### src/rtl/train_pkg.sv
// Shared types and constants for the training-loop sequencer.
// Pure declarations; no timing or flow control.
package train_pkg;

  localparam int NUM_W   = 8;
  localparam int W_WIDTH = 8;

  // Weight i resets to i+1; weight 0 sits in the least-significant byte.
  localparam logic [NUM_W*W_WIDTH-1:0] INIT_WEIGHTS = 64'h0807_0605_0403_0201;

  typedef enum logic [2:0] {
    IDLE,
    CLEAR,
    FWD,
    BP,
    BP_GAP,
    EPOCH_END,
    DONE
  } state_t;

  function automatic int bank_lsb(input int idx, input int width);
    return idx * width;
  endfunction

endpackage

### src/rtl/stage_watchdog.sv
// Cycle counter for one FWD or BP stage; tc is high during the TIMEOUT-th cycle
// of a stage. Clear wins over enable. No backpressure.
module stage_watchdog #(
  parameter int TIMEOUT = 63
) (
  input  logic clk,
  input  logic rst,
  input  logic clr,
  input  logic en,
  output logic tc
);

  localparam int CNT_W = $clog2(TIMEOUT + 1);

  logic [CNT_W-1:0] cnt;

  always_ff @(posedge clk) begin
    if (rst || clr) begin
      cnt <= '0;
    end else if (en) begin
      cnt <= cnt + CNT_W'(1);
    end
  end

  // cnt is 0 in the first cycle of a stage, so TIMEOUT-1 marks the last allowed cycle.
  assign tc = en && (cnt == CNT_W'(TIMEOUT - 1));

endmodule

### src/rtl/train_sequencer.sv
// Epoch/forward/backprop sequencer owning the hidden-to-output weight bank.
// Control latency one cycle per transition; end strobes are sampled only in their own state.
module train_sequencer #(
  parameter int NUM_W   = train_pkg::NUM_W,
  parameter int W_WIDTH = train_pkg::W_WIDTH,
  parameter int TIMEOUT = 63
) (
  input  logic                       clk_i,
  input  logic                       rst_i,
  input  logic                       start_i,
  input  logic                       abort_i,
  input  logic [3:0]                 epochs_i,
  input  logic                       f_end_i,
  input  logic                       b_end_i,
  input  logic [W_WIDTH-1:0]         w_bp_i,
  output logic                       zero_loss_o,
  output logic                       zero_final_o,
  output logic                       f_en_o,
  output logic                       bp_en_o,
  output logic                       zero_bp_o,
  output logic [$clog2(NUM_W)-1:0]   bp_sel_o,
  output logic [W_WIDTH-1:0]         bp_w_o,
  output logic [NUM_W*W_WIDTH-1:0]   weights_o,
  output logic [3:0]                 epoch_o,
  output logic                       busy_o,
  output logic                       done_o,
  output logic                       err_o
);

  import train_pkg::*;

  localparam int SEL_W = $clog2(NUM_W);
  localparam logic [SEL_W-1:0] LAST_SEL = SEL_W'(NUM_W - 1);

  state_t                     state;
  logic [3:0]                 epochs_q;
  logic [NUM_W*W_WIDTH-1:0]   weights_q;
  logic                       wd_en;
  logic                       wd_clr;
  logic                       wd_tc;

  // The counter restarts on every entry to FWD or BP; FWD->BP is the only
  // direct hop between watched states, so it needs an explicit clear.
  assign wd_en  = (state == FWD) || (state == BP);
  assign wd_clr = !wd_en || ((state == FWD) && f_end_i);

  stage_watchdog #(
    .TIMEOUT (TIMEOUT)
  ) u_watchdog (
    .clk (clk_i),
    .rst (rst_i),
    .clr (wd_clr),
    .en  (wd_en),
    .tc  (wd_tc)
  );

  assign weights_o = weights_q;
  assign bp_w_o    = weights_q[bank_lsb(int'(bp_sel_o), W_WIDTH) +: W_WIDTH];

  always_ff @(posedge clk_i) begin
    if (rst_i) begin
      state        <= IDLE;
      epochs_q     <= '0;
      weights_q    <= (NUM_W*W_WIDTH)'(INIT_WEIGHTS);
      zero_loss_o  <= 1'b0;
      zero_final_o <= 1'b0;
      f_en_o       <= 1'b0;
      bp_en_o      <= 1'b0;
      zero_bp_o    <= 1'b0;
      bp_sel_o     <= '0;
      epoch_o      <= '0;
      busy_o       <= 1'b0;
      done_o       <= 1'b0;
      err_o        <= 1'b0;
    end else begin
      zero_loss_o  <= 1'b0;
      zero_final_o <= 1'b0;
      zero_bp_o    <= 1'b0;
      done_o       <= 1'b0;

      if (abort_i && (state != IDLE)) begin
        state   <= IDLE;
        f_en_o  <= 1'b0;
        bp_en_o <= 1'b0;
        busy_o  <= 1'b0;
      end else begin
        case (state)
          IDLE: begin
            if (start_i) begin
              epochs_q <= epochs_i;
              epoch_o  <= '0;
              err_o    <= 1'b0;
              busy_o   <= 1'b1;
              if (epochs_i != 4'd0) begin
                state        <= CLEAR;
                zero_loss_o  <= 1'b1;
                zero_final_o <= 1'b1;
              end else begin
                state  <= DONE;
                done_o <= 1'b1;
              end
            end
          end

          CLEAR: begin
            state  <= FWD;
            f_en_o <= 1'b1;
          end

          FWD: begin
            if (f_end_i) begin
              state     <= BP;
              f_en_o    <= 1'b0;
              bp_en_o   <= 1'b1;
              bp_sel_o  <= '0;
              zero_bp_o <= 1'b1;
            end else if (wd_tc) begin
              state  <= IDLE;
              f_en_o <= 1'b0;
              busy_o <= 1'b0;
              err_o  <= 1'b1;
            end
          end

          BP: begin
            if (b_end_i) begin
              weights_q[bank_lsb(int'(bp_sel_o), W_WIDTH) +: W_WIDTH] <= w_bp_i;
              bp_en_o <= 1'b0;
              if (bp_sel_o == LAST_SEL) begin
                state <= EPOCH_END;
              end else begin
                state     <= BP_GAP;
                zero_bp_o <= 1'b1;
              end
            end else if (wd_tc) begin
              state   <= IDLE;
              bp_en_o <= 1'b0;
              busy_o  <= 1'b0;
              err_o   <= 1'b1;
            end
          end

          BP_GAP: begin
            state    <= BP;
            bp_en_o  <= 1'b1;
            bp_sel_o <= bp_sel_o + SEL_W'(1);
          end

          EPOCH_END: begin
            epoch_o <= epoch_o + 4'd1;
            if ((epoch_o + 4'd1) == epochs_q) begin
              state  <= DONE;
              done_o <= 1'b1;
            end else begin
              state        <= CLEAR;
              zero_loss_o  <= 1'b1;
              zero_final_o <= 1'b1;
            end
          end

          DONE: begin
            state  <= IDLE;
            busy_o <= 1'b0;
          end

          default: begin
            state   <= IDLE;
            f_en_o  <= 1'b0;
            bp_en_o <= 1'b0;
            busy_o  <= 1'b0;
          end
        endcase
      end
    end
  end

endmodule

### config.mk
export PLATFORM = ihp-sg13g2
export DESIGN_NAME = train_sequencer
export DESIGN_NICKNAME = d
export VERILOG_FILES = /design/src/rtl/train_pkg.sv /design/src/rtl/stage_watchdog.sv /design/src/rtl/train_sequencer.sv
export SDC_FILE = /design/constraint.sdc
export NUM_CORES = 1
export LEC_CHECK = 0
export BUFFER_PORTS_ARGS = -buffer_cell sg13g2_buf_1
export CAP_MARGIN = 20
export CORE_MARGIN = 20
export CORE_UTILIZATION = 56
export CTS_CLUSTER_DIAMETER = 120
export DETAILED_ROUTE_END_ITERATION = 8
export GPL_TIMING_DRIVEN = 1
export PLACE_DENSITY = 0.9
export SLEW_MARGIN = 20
export SYNTH_ARGS = -nofsm -noshare
export SYNTH_HDL_FRONTEND = slang
export SYNTH_HIERARCHICAL = 1
export SYNTH_SLANG_ARGS = --single-unit
export TNS_END_PERCENT = 10
### constraint.sdc
create_clock -name clk_i -period 1.5 [get_ports clk_i]
set_input_delay 0.3 -clock clk_i [delete_from_list [all_inputs] [get_ports clk_i]]
set_output_delay 0.3 -clock clk_i [all_outputs]
set_load 0.05 [all_outputs]
==> results of run 1 <==
[what timing repair did]
action,in CTS,in global routing
pin swaps,0,1
setup buffers,1,0
gates resized for setup,13,5
hold endpoints to repair,0,0
endpoints found under the setup margin,8,24
[kinds of logic (layout without fill, tap and decap cells)]
kind of cell              after synthesis  in the layout
AOI/OAI and AO/OA                      98             98
xor gates and xnor gates                8              8
buffers and inverters                  53            182
DFF                                    91             91
muxes                                  25             25
other                                   2             91
and+or+nand+nor                       245            245
[layout by cell type, fill, tap and decap left out, drive strengths merged, types with 6 or more instances in the layout]
cell type	netlist	routed
nand2	145	145
nor3	10	10
mux2	9	9
dfrbpq	91	91
and2	14	14
xnor2	6	6
o21ai	20	20
nand2b	19	19
nand3	20	20
mux4	16	16
a21o	6	6
inv	11	16
nor4	7	7
nor2b	6	6
nor2	14	14
a21oi	65	65
tiehi	2	91
buf	42	166
[tightest hold or removal path, stage by stage]
cell and delay, ns:
buf_1 0.07, nand2_1 0.04, a21oi_1 0.05
[worst max-delay path by stage]
stage | from | to | slack, ns | cells past startpoint
final | bp_sel_o[0] | bp_w_o[4] | -0.01 | 4
after floorplan | bp_sel_o[0] | bp_w_o[0] | 0.03 | 5
after CTS | bp_sel_o[0] | bp_w_o[2] | -0.02 | 4
after global placement | b_end_i | weights_o[47] | 0.14 | 6
after global routing | bp_sel_o[0] | bp_w_o[1] | -0.08 | 4
after detailed placement | b_end_i | weights_o[38] | 0.02 | 6
[final cells by class]
cell class	instances	area, um2
tie cells	91	660
inverters	11	65.3
clock inverters	5	27.2
fillers	683	4380
repair buffers	139	1230
clock buffers	27	464
multi-input cells	376	3860
flip-flops and latches	91	4460
[flip-flops by register name, indices dropped and copies added (netlist names)]
name,count
zero_final_o,1
f_en_o,1
u_watchdog/cnt,6
zero_bp_o,1
busy_o,1
bp_sel_o,3
err_o,1
done_o,1
weights_o,64
epochs_q,4
state,3
epoch_o,4
bp_en_o,1
[power breakdown]
group / switching [mW] / internal [mW]
combinational: 0.261 / 0.108
sequential: 0.0265 / 3.29
clock: 0.634 / 0.890
[metrics by stage]
| step | utilization [%] | hold WS, ns |
|---|---|---|
| floorplan | - | 0.286 |
| global placement | 67.3 | 0.295 |
| detailed placement | 67.3 | 0.304 |
| CTS | 71.0 | 0.142 |
| global route | 71.1 | 0.140 |
| finish | 71.1 | 0.152 |
[metal layers]
metal | global-route usage, % | routed length (um)
Metal4 | 0.326 | 1020
Metal5 | 0 | 8
Metal2 | 26.0 | 10700
Metal3 | 14.3 | 8370
==> flow_summary_export.csv, run 1 <==
group,metric,value,unit
global_routing,grt_max_degree,17,
timing,setup_slack,-0.0147,ns
yosys,avgSynthCellArea,16.9,um2
global_routing,grt-ovfl-total,0,
critical_path,worstSetupEndpointType,"primary output",
timing,relSlewSlack,85.2,%
clock_tree,clk_pin_slew,0.04,ns
floorplan,die_y,166,um
timing,period_share,101,%
power,p_total,5.21,mW
route,wl,20100,um
route,drtIter0Drc,291,
yosys,yosysSeqAreaShare,50.5,%
yosys,synth_compound_area_share,10.5,%
floorplan,core-area,0.0152,mm2
yosys,synth-xor-area-share,1.31,%
yosys,netlist_instances,522,
critical_path,r2r_slack,0.06,ns
timing,worst_pin_slew,0.371,ns
yosys,synth.ff_latch_count,91,
clock_tree,hold_buffers,0,
critical_path,cp_cell_sequence,"buf_4, mux4_1, mux2_1, buf_8",
place,dp_slack,0.0243,ns
timing,skew,0.00464,ns
critical_path,cp-start-kind,"flop",
clock_tree,cts_buffers,17,
place,place_inst,707,
global_routing,antenna_found_initial,0,
yosys,ys_top_cells_by_area,"dfrbpq_1 (50%), nand2_1 (11%), mux4_1 (6.9%)",
yosys,ys_warn_count,4,
timing,finalCriticalPeriod,1.51,ns
route,drt_first_pass_iters,5,
run_status,outcome,"finished with violations",
power,max-vdd-ir-drop,10.6,mV
power,power_density,483,mW/mm2
critical_path,critPathMaxStageDelay,0.23,ns
clock_tree,htree_levels,4,
layout,post-route-cell-area,0.0108,mm2
yosys,synth_area,0.00884,mm2
yosys,synth_top_cell_area_share,50.5,%
global_routing,first_global_vias,4314,
yosys,synth_comb_area_leader,"simple AND/OR/NAND/NOR gates",
route,vias,4442,
clock_tree,clk_latency,0.34,ns
floorplan,die_width,166,um
critical_path,r2r_start,"state[1]",
critical_path,worst-setup-path-type,"flop to primary output",
layout,drive_above_1_share,7.16,%
power,p_leak,336,nW
yosys,synth_largest_area_cell,"dfrbpq_1",
run_status,violations,"max-fanout violations, negative setup slack",
timing,timing.fmax,0.660,GHz
place,place_area,0.0102,mm2
route,vias_per_cell,6.00,
route,drtAntennaViolNets,0,
clock_tree,cts_tree,"built",
critical_path,worst-r2r-cell-count,8,
timing,rsz0062_at_grt,"true",
critical_path,crit_family,"multiplexers",
timing,drv_fanout,1,
yosys,muxShareOfSynthArea,8.75,%
floorplan,nWellTaps,0,
timing,setup_viol_count_final,5,
layout,antenna_cells,0,
run,max_cap_violations,0,
floorplan,top_level_ports,105,
yosys,synth_ff_type,"dfrbpq_1",
global_routing,grt_pass1_wl,30700,um
timing,finalHoldViolCount,0,
floorplan,start_util,58.3,%
min_path,worstHoldStart,"epochs_i[3]",
min_path,min_path_type,"input pin to flop",
place,io_buffer_count,104,
clock_tree,cts_buffer_depth,2,
yosys,synthMostInstantiatedCell,"nand2_1",
layout,syn2layout_area_growth,21.9,%
critical_path,cp_data_required_time,1.20,ns
clock_tree,cts.sinks,91,
critical_path,crit_buf_inv,2,
layout,layout.nets,745,
critical_path,r2r_end,"state[0]",
yosys,synth_cell_types,34,
min_path,min_to,"epochs_q[3]",
layout,finalNonFillerCells,740,
route,avgRoutedWirePerCell,27.1,um
timing,fin_tns_setup,-0.0445,ns
floorplan,die_area,0.0274,mm2
critical_path,arrival,1.21,ns
place,gp_congestion,0.550,
yosys,synth_common_cells,"nand2_1 (138), dfrbpq_1 (91), a21oi_1 (65)",
critical_path,worstPathMaxFanout,5,
yosys,synth_simple_gate_area_share,23.0,%
floorplan,rows,32,
min_path,whs_path_depth,3,
critical_path,slowest_stage,"dfrbpq_2",
place,hpwlAfterDp,15900,um
global_routing,grt.total_usage,9.79,%
timing,finalMaxSlewViolations,0,
clock_tree,cts.root.buffer_cell,"buf_4",
route,drc,0,
No activity file was read; power rests on OpenSTA's default activity.
==> inputs of run 2 (changes only) <==
SLEW_MARGIN = unset   (was 20)
clock period = 1.6 ns   (was 1.5 ns; I/O delays follow)
==> run 2 against run 1 <==
  * The run ends with max-fanout violations unresolved
  * First-iteration DRC count grew 34%
  * Final cell count down 0.27%
  * Sequential power fell by 6.3%
  * Sequential cell count unchanged
  * Clock-buffer cell count did not move
  * Die area did not move
  * Routed wire length is 0.21% higher
  * Design area decreased by 0.15%
  * Clock power down 6%
  * Sequential share of layout area is 0.063 points higher
  * Critical path type unchanged
  * Largest cell class unchanged
  * Largest power group unchanged
  * Highest routed layer unchanged
==> flow_summary_export.csv, run 2 (same netlist as run 1, synthesis figures left out) <==
group,metric,value,unit
global_routing,grt_max_degree,17,
critical_path,critPathMaxStageDelay,0.26,ns
power,p_total,4.88,mW
min_path,whs_path_depth,3,
critical_path,slowest_stage,"mux4_1",
critical_path,worstSetupEndpointType,"primary output",
clock_tree,cts_tree,"built",
timing,finalCriticalPeriod,1.54,ns
min_path,worstHoldStart,"epochs_i[2]",
clock_tree,cts_buffer_depth,2,
floorplan,die_area,0.0274,mm2
route,vias_per_cell,5.99,
layout,drive_above_1_share,6.91,%
layout,fillers,692,
floorplan,die_y,166,um
power,p_sw,0.859,mW
route,wl_metal4,1190,um
run,max_cap_violations,0,
global_routing,first_global_vias,4334,
clock_tree,hold_buffers,0,
power,power_frac_clock,29.3,%
clock_tree,cts.sinks,91,
power,max-vdd-ir-drop,9.80,mV
timing,period_share,96.3,%
route,avgRoutedWirePerCell,27.3,um
timing,relSlewSlack,82.1,%
power,p_sw_share,17.6,%
route,drt_first_pass_iters,5,
critical_path,worst-r2r-cell-count,6,
layout,largest_reg_flops,64,
critical_path,cp_data_required_time,1.28,ns
layout,finalNonFillerCells,738,
floorplan,core-area,0.0152,mm2
run_status,violations,"max-fanout violations",
layout,final_common_cell,"nand2_1",
timing,skew,0.00712,ns
layout,post-route-cell-area,0.0108,mm2
global_routing,grt_pass1_wl,30900,um
global_routing,grt.total_usage,9.85,%
floorplan,die_width,166,um
place,place_area,0.0102,mm2
clock_tree,clk_latency,0.34,ns
floorplan,rows,32,
run_status,outcome,"finished with violations",
clock_tree,htree_levels,4,
timing,drv_fanout,1,
critical_path,r2r_slack,0.19,ns
layout,layout.nets,743,
timing,worst_pin_slew,0.449,ns
min_path,min_path_type,"input pin to flop",
floorplan,nWellTaps,0,
route,drc,0,
route,wl,20100,um
critical_path,cp_cell_sequence,"buf_8, mux4_1, mux2_1, buf_8",
global_routing,grt-ovfl-total,0,
timing,timing.fmax,0.649,GHz
place,place_inst,704,
timing,hold_ws,0.172,ns
route,wl_metal2,10600,um
layout,fin_util,71.0,%
critical_path,cp-start-kind,"flop",
clock_tree,cts_buffers,17,
route,drtIter0Drc,390,
route,drtAntennaViolNets,0,
power,p_int,4.02,mW
critical_path,r2r_start,"bp_sel_o[1]",
power,p_leak,336,nW
timing,finalHoldViolCount,0,
critical_path,worst-setup-path-type,"flop to primary output",
layout,syn2layout_area_growth,21.7,%
place,hpwlAfterDp,15900,um
route,wl_metal3,8290,um
critical_path,worstPathMaxFanout,6,
critical_path,crit_top_cell,"buf_8",
clock_tree,clk_pin_slew,0.04,ns
power,pwr-share-comb,7.1,%
critical_path,arrival,1.22,ns
min_path,min_to,"epochs_q[2]",
layout,layout_common_cells,"nand2_1 (138), buf_1 (131), tiehi (91)",
power,seqPwrFrac,63.7,%
clock_tree,cts.root.buffer_cell,"buf_4",
critical_path,r2r_end,"weights_o[59]",
floorplan,top_level_ports,105,
timing,rsz0062_at_grt,"true",
place,gp_congestion,0.549,
floorplan,start_util,58.3,%
route,vias,4423,
layout,antenna_cells,0,
place,io_buffer_count,104,
timing,setup_viol_count_final,0,
global_routing,antenna_found_initial,0,
power,power_density,453,mW/mm2
timing,finalMaxSlewViolations,0,
-- run 2: cell count changes in the layout (fill, tap and decap cells not counted), sizes merged --
cell  delta
buf      -2
-- run 2: metrics by stage --
stage	worst slack [ns]	setup TNS (ns)
6_report	0.0593	0
5_1_grt	-0.0118	-0.0213
4_1_cts	0.00459	0
3_5_place_dp	0.130	0
3_3_place_gp	0.184	0
2_1_floorplan	0.0553	0
-- run 2: routing by layer --
| layer | vias up | share of wire, % | global-route usage, % |
|---|---|---|---|
| Metal1 | 2189 | - | - |
| Metal4 | 4 | 5.9 | 0.375 |
| Metal5 | - | 0.22 | 0 |
| Metal2 | 2019 | 53 | 26.1 |
| Metal3 | 211 | 41 | 14.4 |
-- run 2: worst max path at each step --
stage	startpoint	slack, ns	endpoint	cells after the start
6_report	bp_sel_o[0]	0.06	bp_w_o[2]	4
5_1_grt	bp_sel_o[0]	-0.01	bp_w_o[2]	4
4_1_cts	bp_sel_o[1]	0.005	bp_w_o[4]	4
3_5_place_dp	b_end_i	0.13	weights_o[27]	7
3_3_place_gp	b_end_i	0.18	weights_o[63]	6
2_1_floorplan	bp_sel_o[0]	0.06	bp_w_o[0]	5
-- run 2: final cells by class --
cell class              instances  area, um2  area share [%]
flip-flops and latches         91       4460            41.5
tie cells                      91        660            6.14
multi-input cells             376       3870            35.9
repair buffers                137       1210            11.3
clock buffers                  27        464            4.32
inverters                      11       65.3           0.607
clock inverters                 5       27.2           0.253
-- run 2: what timing repair did --
action | in CTS | in global routing
cloned | 0 | 0
gates resized for setup | 5 | 7
pin swaps | 0 | 0
endpoints found under the hold margin | 0 | 0
setup endpoints to repair | 8 | 16
setup buffers | 2 | 0
-- run 2: power by group through the flow --
stage                     sequential, mW  combinational [mW]  clock (mW)
after global routing                3.11               0.373        1.53
after CTS                           3.10               0.333        1.45
final                               3.10               0.344        1.43
after floorplan                     3.16               0.225           0
after detailed placement            3.14               0.328           0
after global placement              3.14               0.317           0
-- run 2: worst max-delay path: cells and delay by family, from the launching register on --
| family | cells | cell delay [ns] |
|---|---|---|
| buf+inv | 2 | 0.23 |
| flops | 1 | 0.23 |
| mux | 2 | 0.43 |
==> inputs of run 3 (changes only) <==
CORE_UTILIZATION = 40   (was 56)
PLACE_DENSITY = 0.7   (was 0.9)
==> run 3 against run 2 <==
  * The flow still finishes with violations (max-fanout violations)
  * Worst hold slack improved by 0.046 ns
  * Clock power rose by 62%
  * Final cell count did not move
  * Via count fell by 4.7%
  * Design area rose by 3.1%
  * Register-to-register slack got worse by 0.07 ns
  * Clock skew rose by 0.0084 ns
  * Maximum frequency fell by 1.2%
  * Critical endpoint is now bp_w_o[3]
  * Largest cell class unchanged
  * Largest power group unchanged
==> flow_summary_export.csv, run 3 (same netlist as run 1, synthesis figures left out) <==
group,metric,value,unit
timing,period_share,97.5,%
layout,drive_above_1_share,6.50,%
power,p_total,5.77,mW
layout,multiInputGateArea,0.00386,mm2
clock_tree,clk_pin_slew,0.03,ns
floorplan,die_area,0.0356,mm2
timing,hold_ws,0.218,ns
min_path,min_path_type,"input pin to flop",
floorplan,rows,38,
critical_path,crit_end,"bp_w_o[3]",
critical_path,r2r_slack,0.12,ns
layout,layout.nets,743,
timing,finalMaxSlewViolations,0,
timing,drv_fanout,1,
run_status,outcome,"finished with violations",
route,drt_first_pass_iters,4,
global_routing,grt_pass1_wl,31900,um
timing,relSlewSlack,86.2,%
critical_path,cp-start-kind,"flop",
layout,post-route-cell-area,0.0111,mm2
critical_path,cp-startpoint,"bp_sel_o[0]",
critical_path,cp_data_required_time,1.28,ns
route,drtAntennaViolNets,0,
layout,antenna_cells,0,
floorplan,top_level_ports,105,
route,vias,4217,
route,drtIter0Drc,215,
place,place_area,0.0102,mm2
floorplan,core-area,0.0213,mm2
layout,fillers,1217,
clock_tree,htree_levels,4,
run_status,violations,"max-fanout violations",
timing,skew,0.0155,ns
place,io_buffer_count,104,
route,avgRoutedWirePerCell,27.8,um
layout,layout_common_cells,"nand2_1 (138), buf_1 (131), tiehi (91)",
clock_tree,cts_buffer_depth,2,
critical_path,worstPathMaxFanout,8,
critical_path,arrival,1.24,ns
timing,setup_viol_count_final,0,
critical_path,r2r_end,"done_o",
place,dp_slack,0.114,ns
timing,worst_pin_slew,0.347,ns
timing,setup_slack,0.0405,ns
floorplan,die_width,189,um
clock_tree,cts.sinks,91,
power,max-vdd-ir-drop,22.4,mV
timing,finalCriticalPeriod,1.56,ns
layout,final_common_cell,"nand2_1",
run,max_cap_violations,0,
clock_tree,cts_buffers,17,
floorplan,start_util,41.5,%
timing,timing.fmax,0.641,GHz
floorplan,die_y,189,um
route,wl,20500,um
global_routing,first_global_vias,4358,
clock_tree,cts.root.buffer_cell,"buf_8",
clock_tree,clk_latency,0.30,ns
route,drc,0,
layout,area.sequential,0.00446,mm2
critical_path,worstSetupEndpointType,"primary output",
power,p_leak,693,nW
global_routing,grt.total_usage,7.92,%
layout,largest_reg_flops,64,
clock_tree,hold_buffers,0,
place,hpwlAfterDp,16200,um
clock_tree,cts_tree,"built",
global_routing,grt-ovfl-total,0,
timing,finalHoldViolCount,0,
floorplan,nWellTaps,0,
layout,syn2layout_area_growth,25.5,%
clock_tree,cts_setup_buffers,0,
route,vias_per_cell,5.71,
global_routing,antenna_found_initial,0,
critical_path,worst-setup-path-type,"flop to primary output",
global_routing,grt_max_degree,17,
timing,fin_tns_setup,0,ns
critical_path,worst-r2r-cell-count,6,
critical_path,r2r_start,"state[2]",
place,gp_congestion,0.565,
power,power_density,520,mW/mm2
timing,rsz0062_at_grt,"true",
## run 3: cell type report
class,instances,share of cell area (%)
Sequential cell,91,40.2
Multi-Input combinational cell,376,34.8
Timing Repair Buffer,137,10.8
Clock buffer,27,7.41
Tie cell,91,5.96
Inverter,11,0.589
Clock inverter,5,0.245
## run 3: critical path, cell delays in order, from the launching register on
cell      delay (ns)
dfrbpq_2        0.26
buf_4           0.16
mux4_1          0.27
mux2_1          0.16
buf_8           0.10
## run 3: repair_timing
item | 4_1_cts | 5_1_grt
resized for setup | 5 | 6
pin swaps | 0 | 1
endpoints found under the setup margin | 8 | 10
## run 3: layer usage
metal   GRT usage, %  routed length (um)  vias to the layer above
Metal2          20.2               10800                     1924
Metal5             0                   0                        -
Metal4         0.287                 729                        0
Metal3          12.2                8960                      100
Metal1             -                   -                     2193
## run 3: worst min path at each step
stage                     slack, ns             to          start  depth (start not counted)
after global placement         0.30  weights_o[54]  weights_o[54]                          2
final                          0.22    epochs_q[0]    epochs_i[0]                          3
after floorplan                0.29    epochs_q[2]    epochs_q[2]                          2
after CTS                      0.21    epochs_q[0]    epochs_i[0]                          3
after detailed placement       0.30    epochs_q[2]    epochs_q[2]                          2
after global routing           0.21    epochs_q[0]    epochs_i[0]                          3
## run 3: power by group
part / total, mW / switching [mW] / internal (mW)
sequential: 3.11 / 0.0239 / 3.09
combinational: 0.340 / 0.238 / 0.101
clock: 2.32 / 0.742 / 1.58
## run 3: through the flow
step | util, % | instances
final | 52.0 | 738
after global placement | 47.8 | 706
after floorplan | - | 611
after CTS | 51.9 | 738
after detailed placement | 47.8 | 706
after global routing | 52.0 | 738
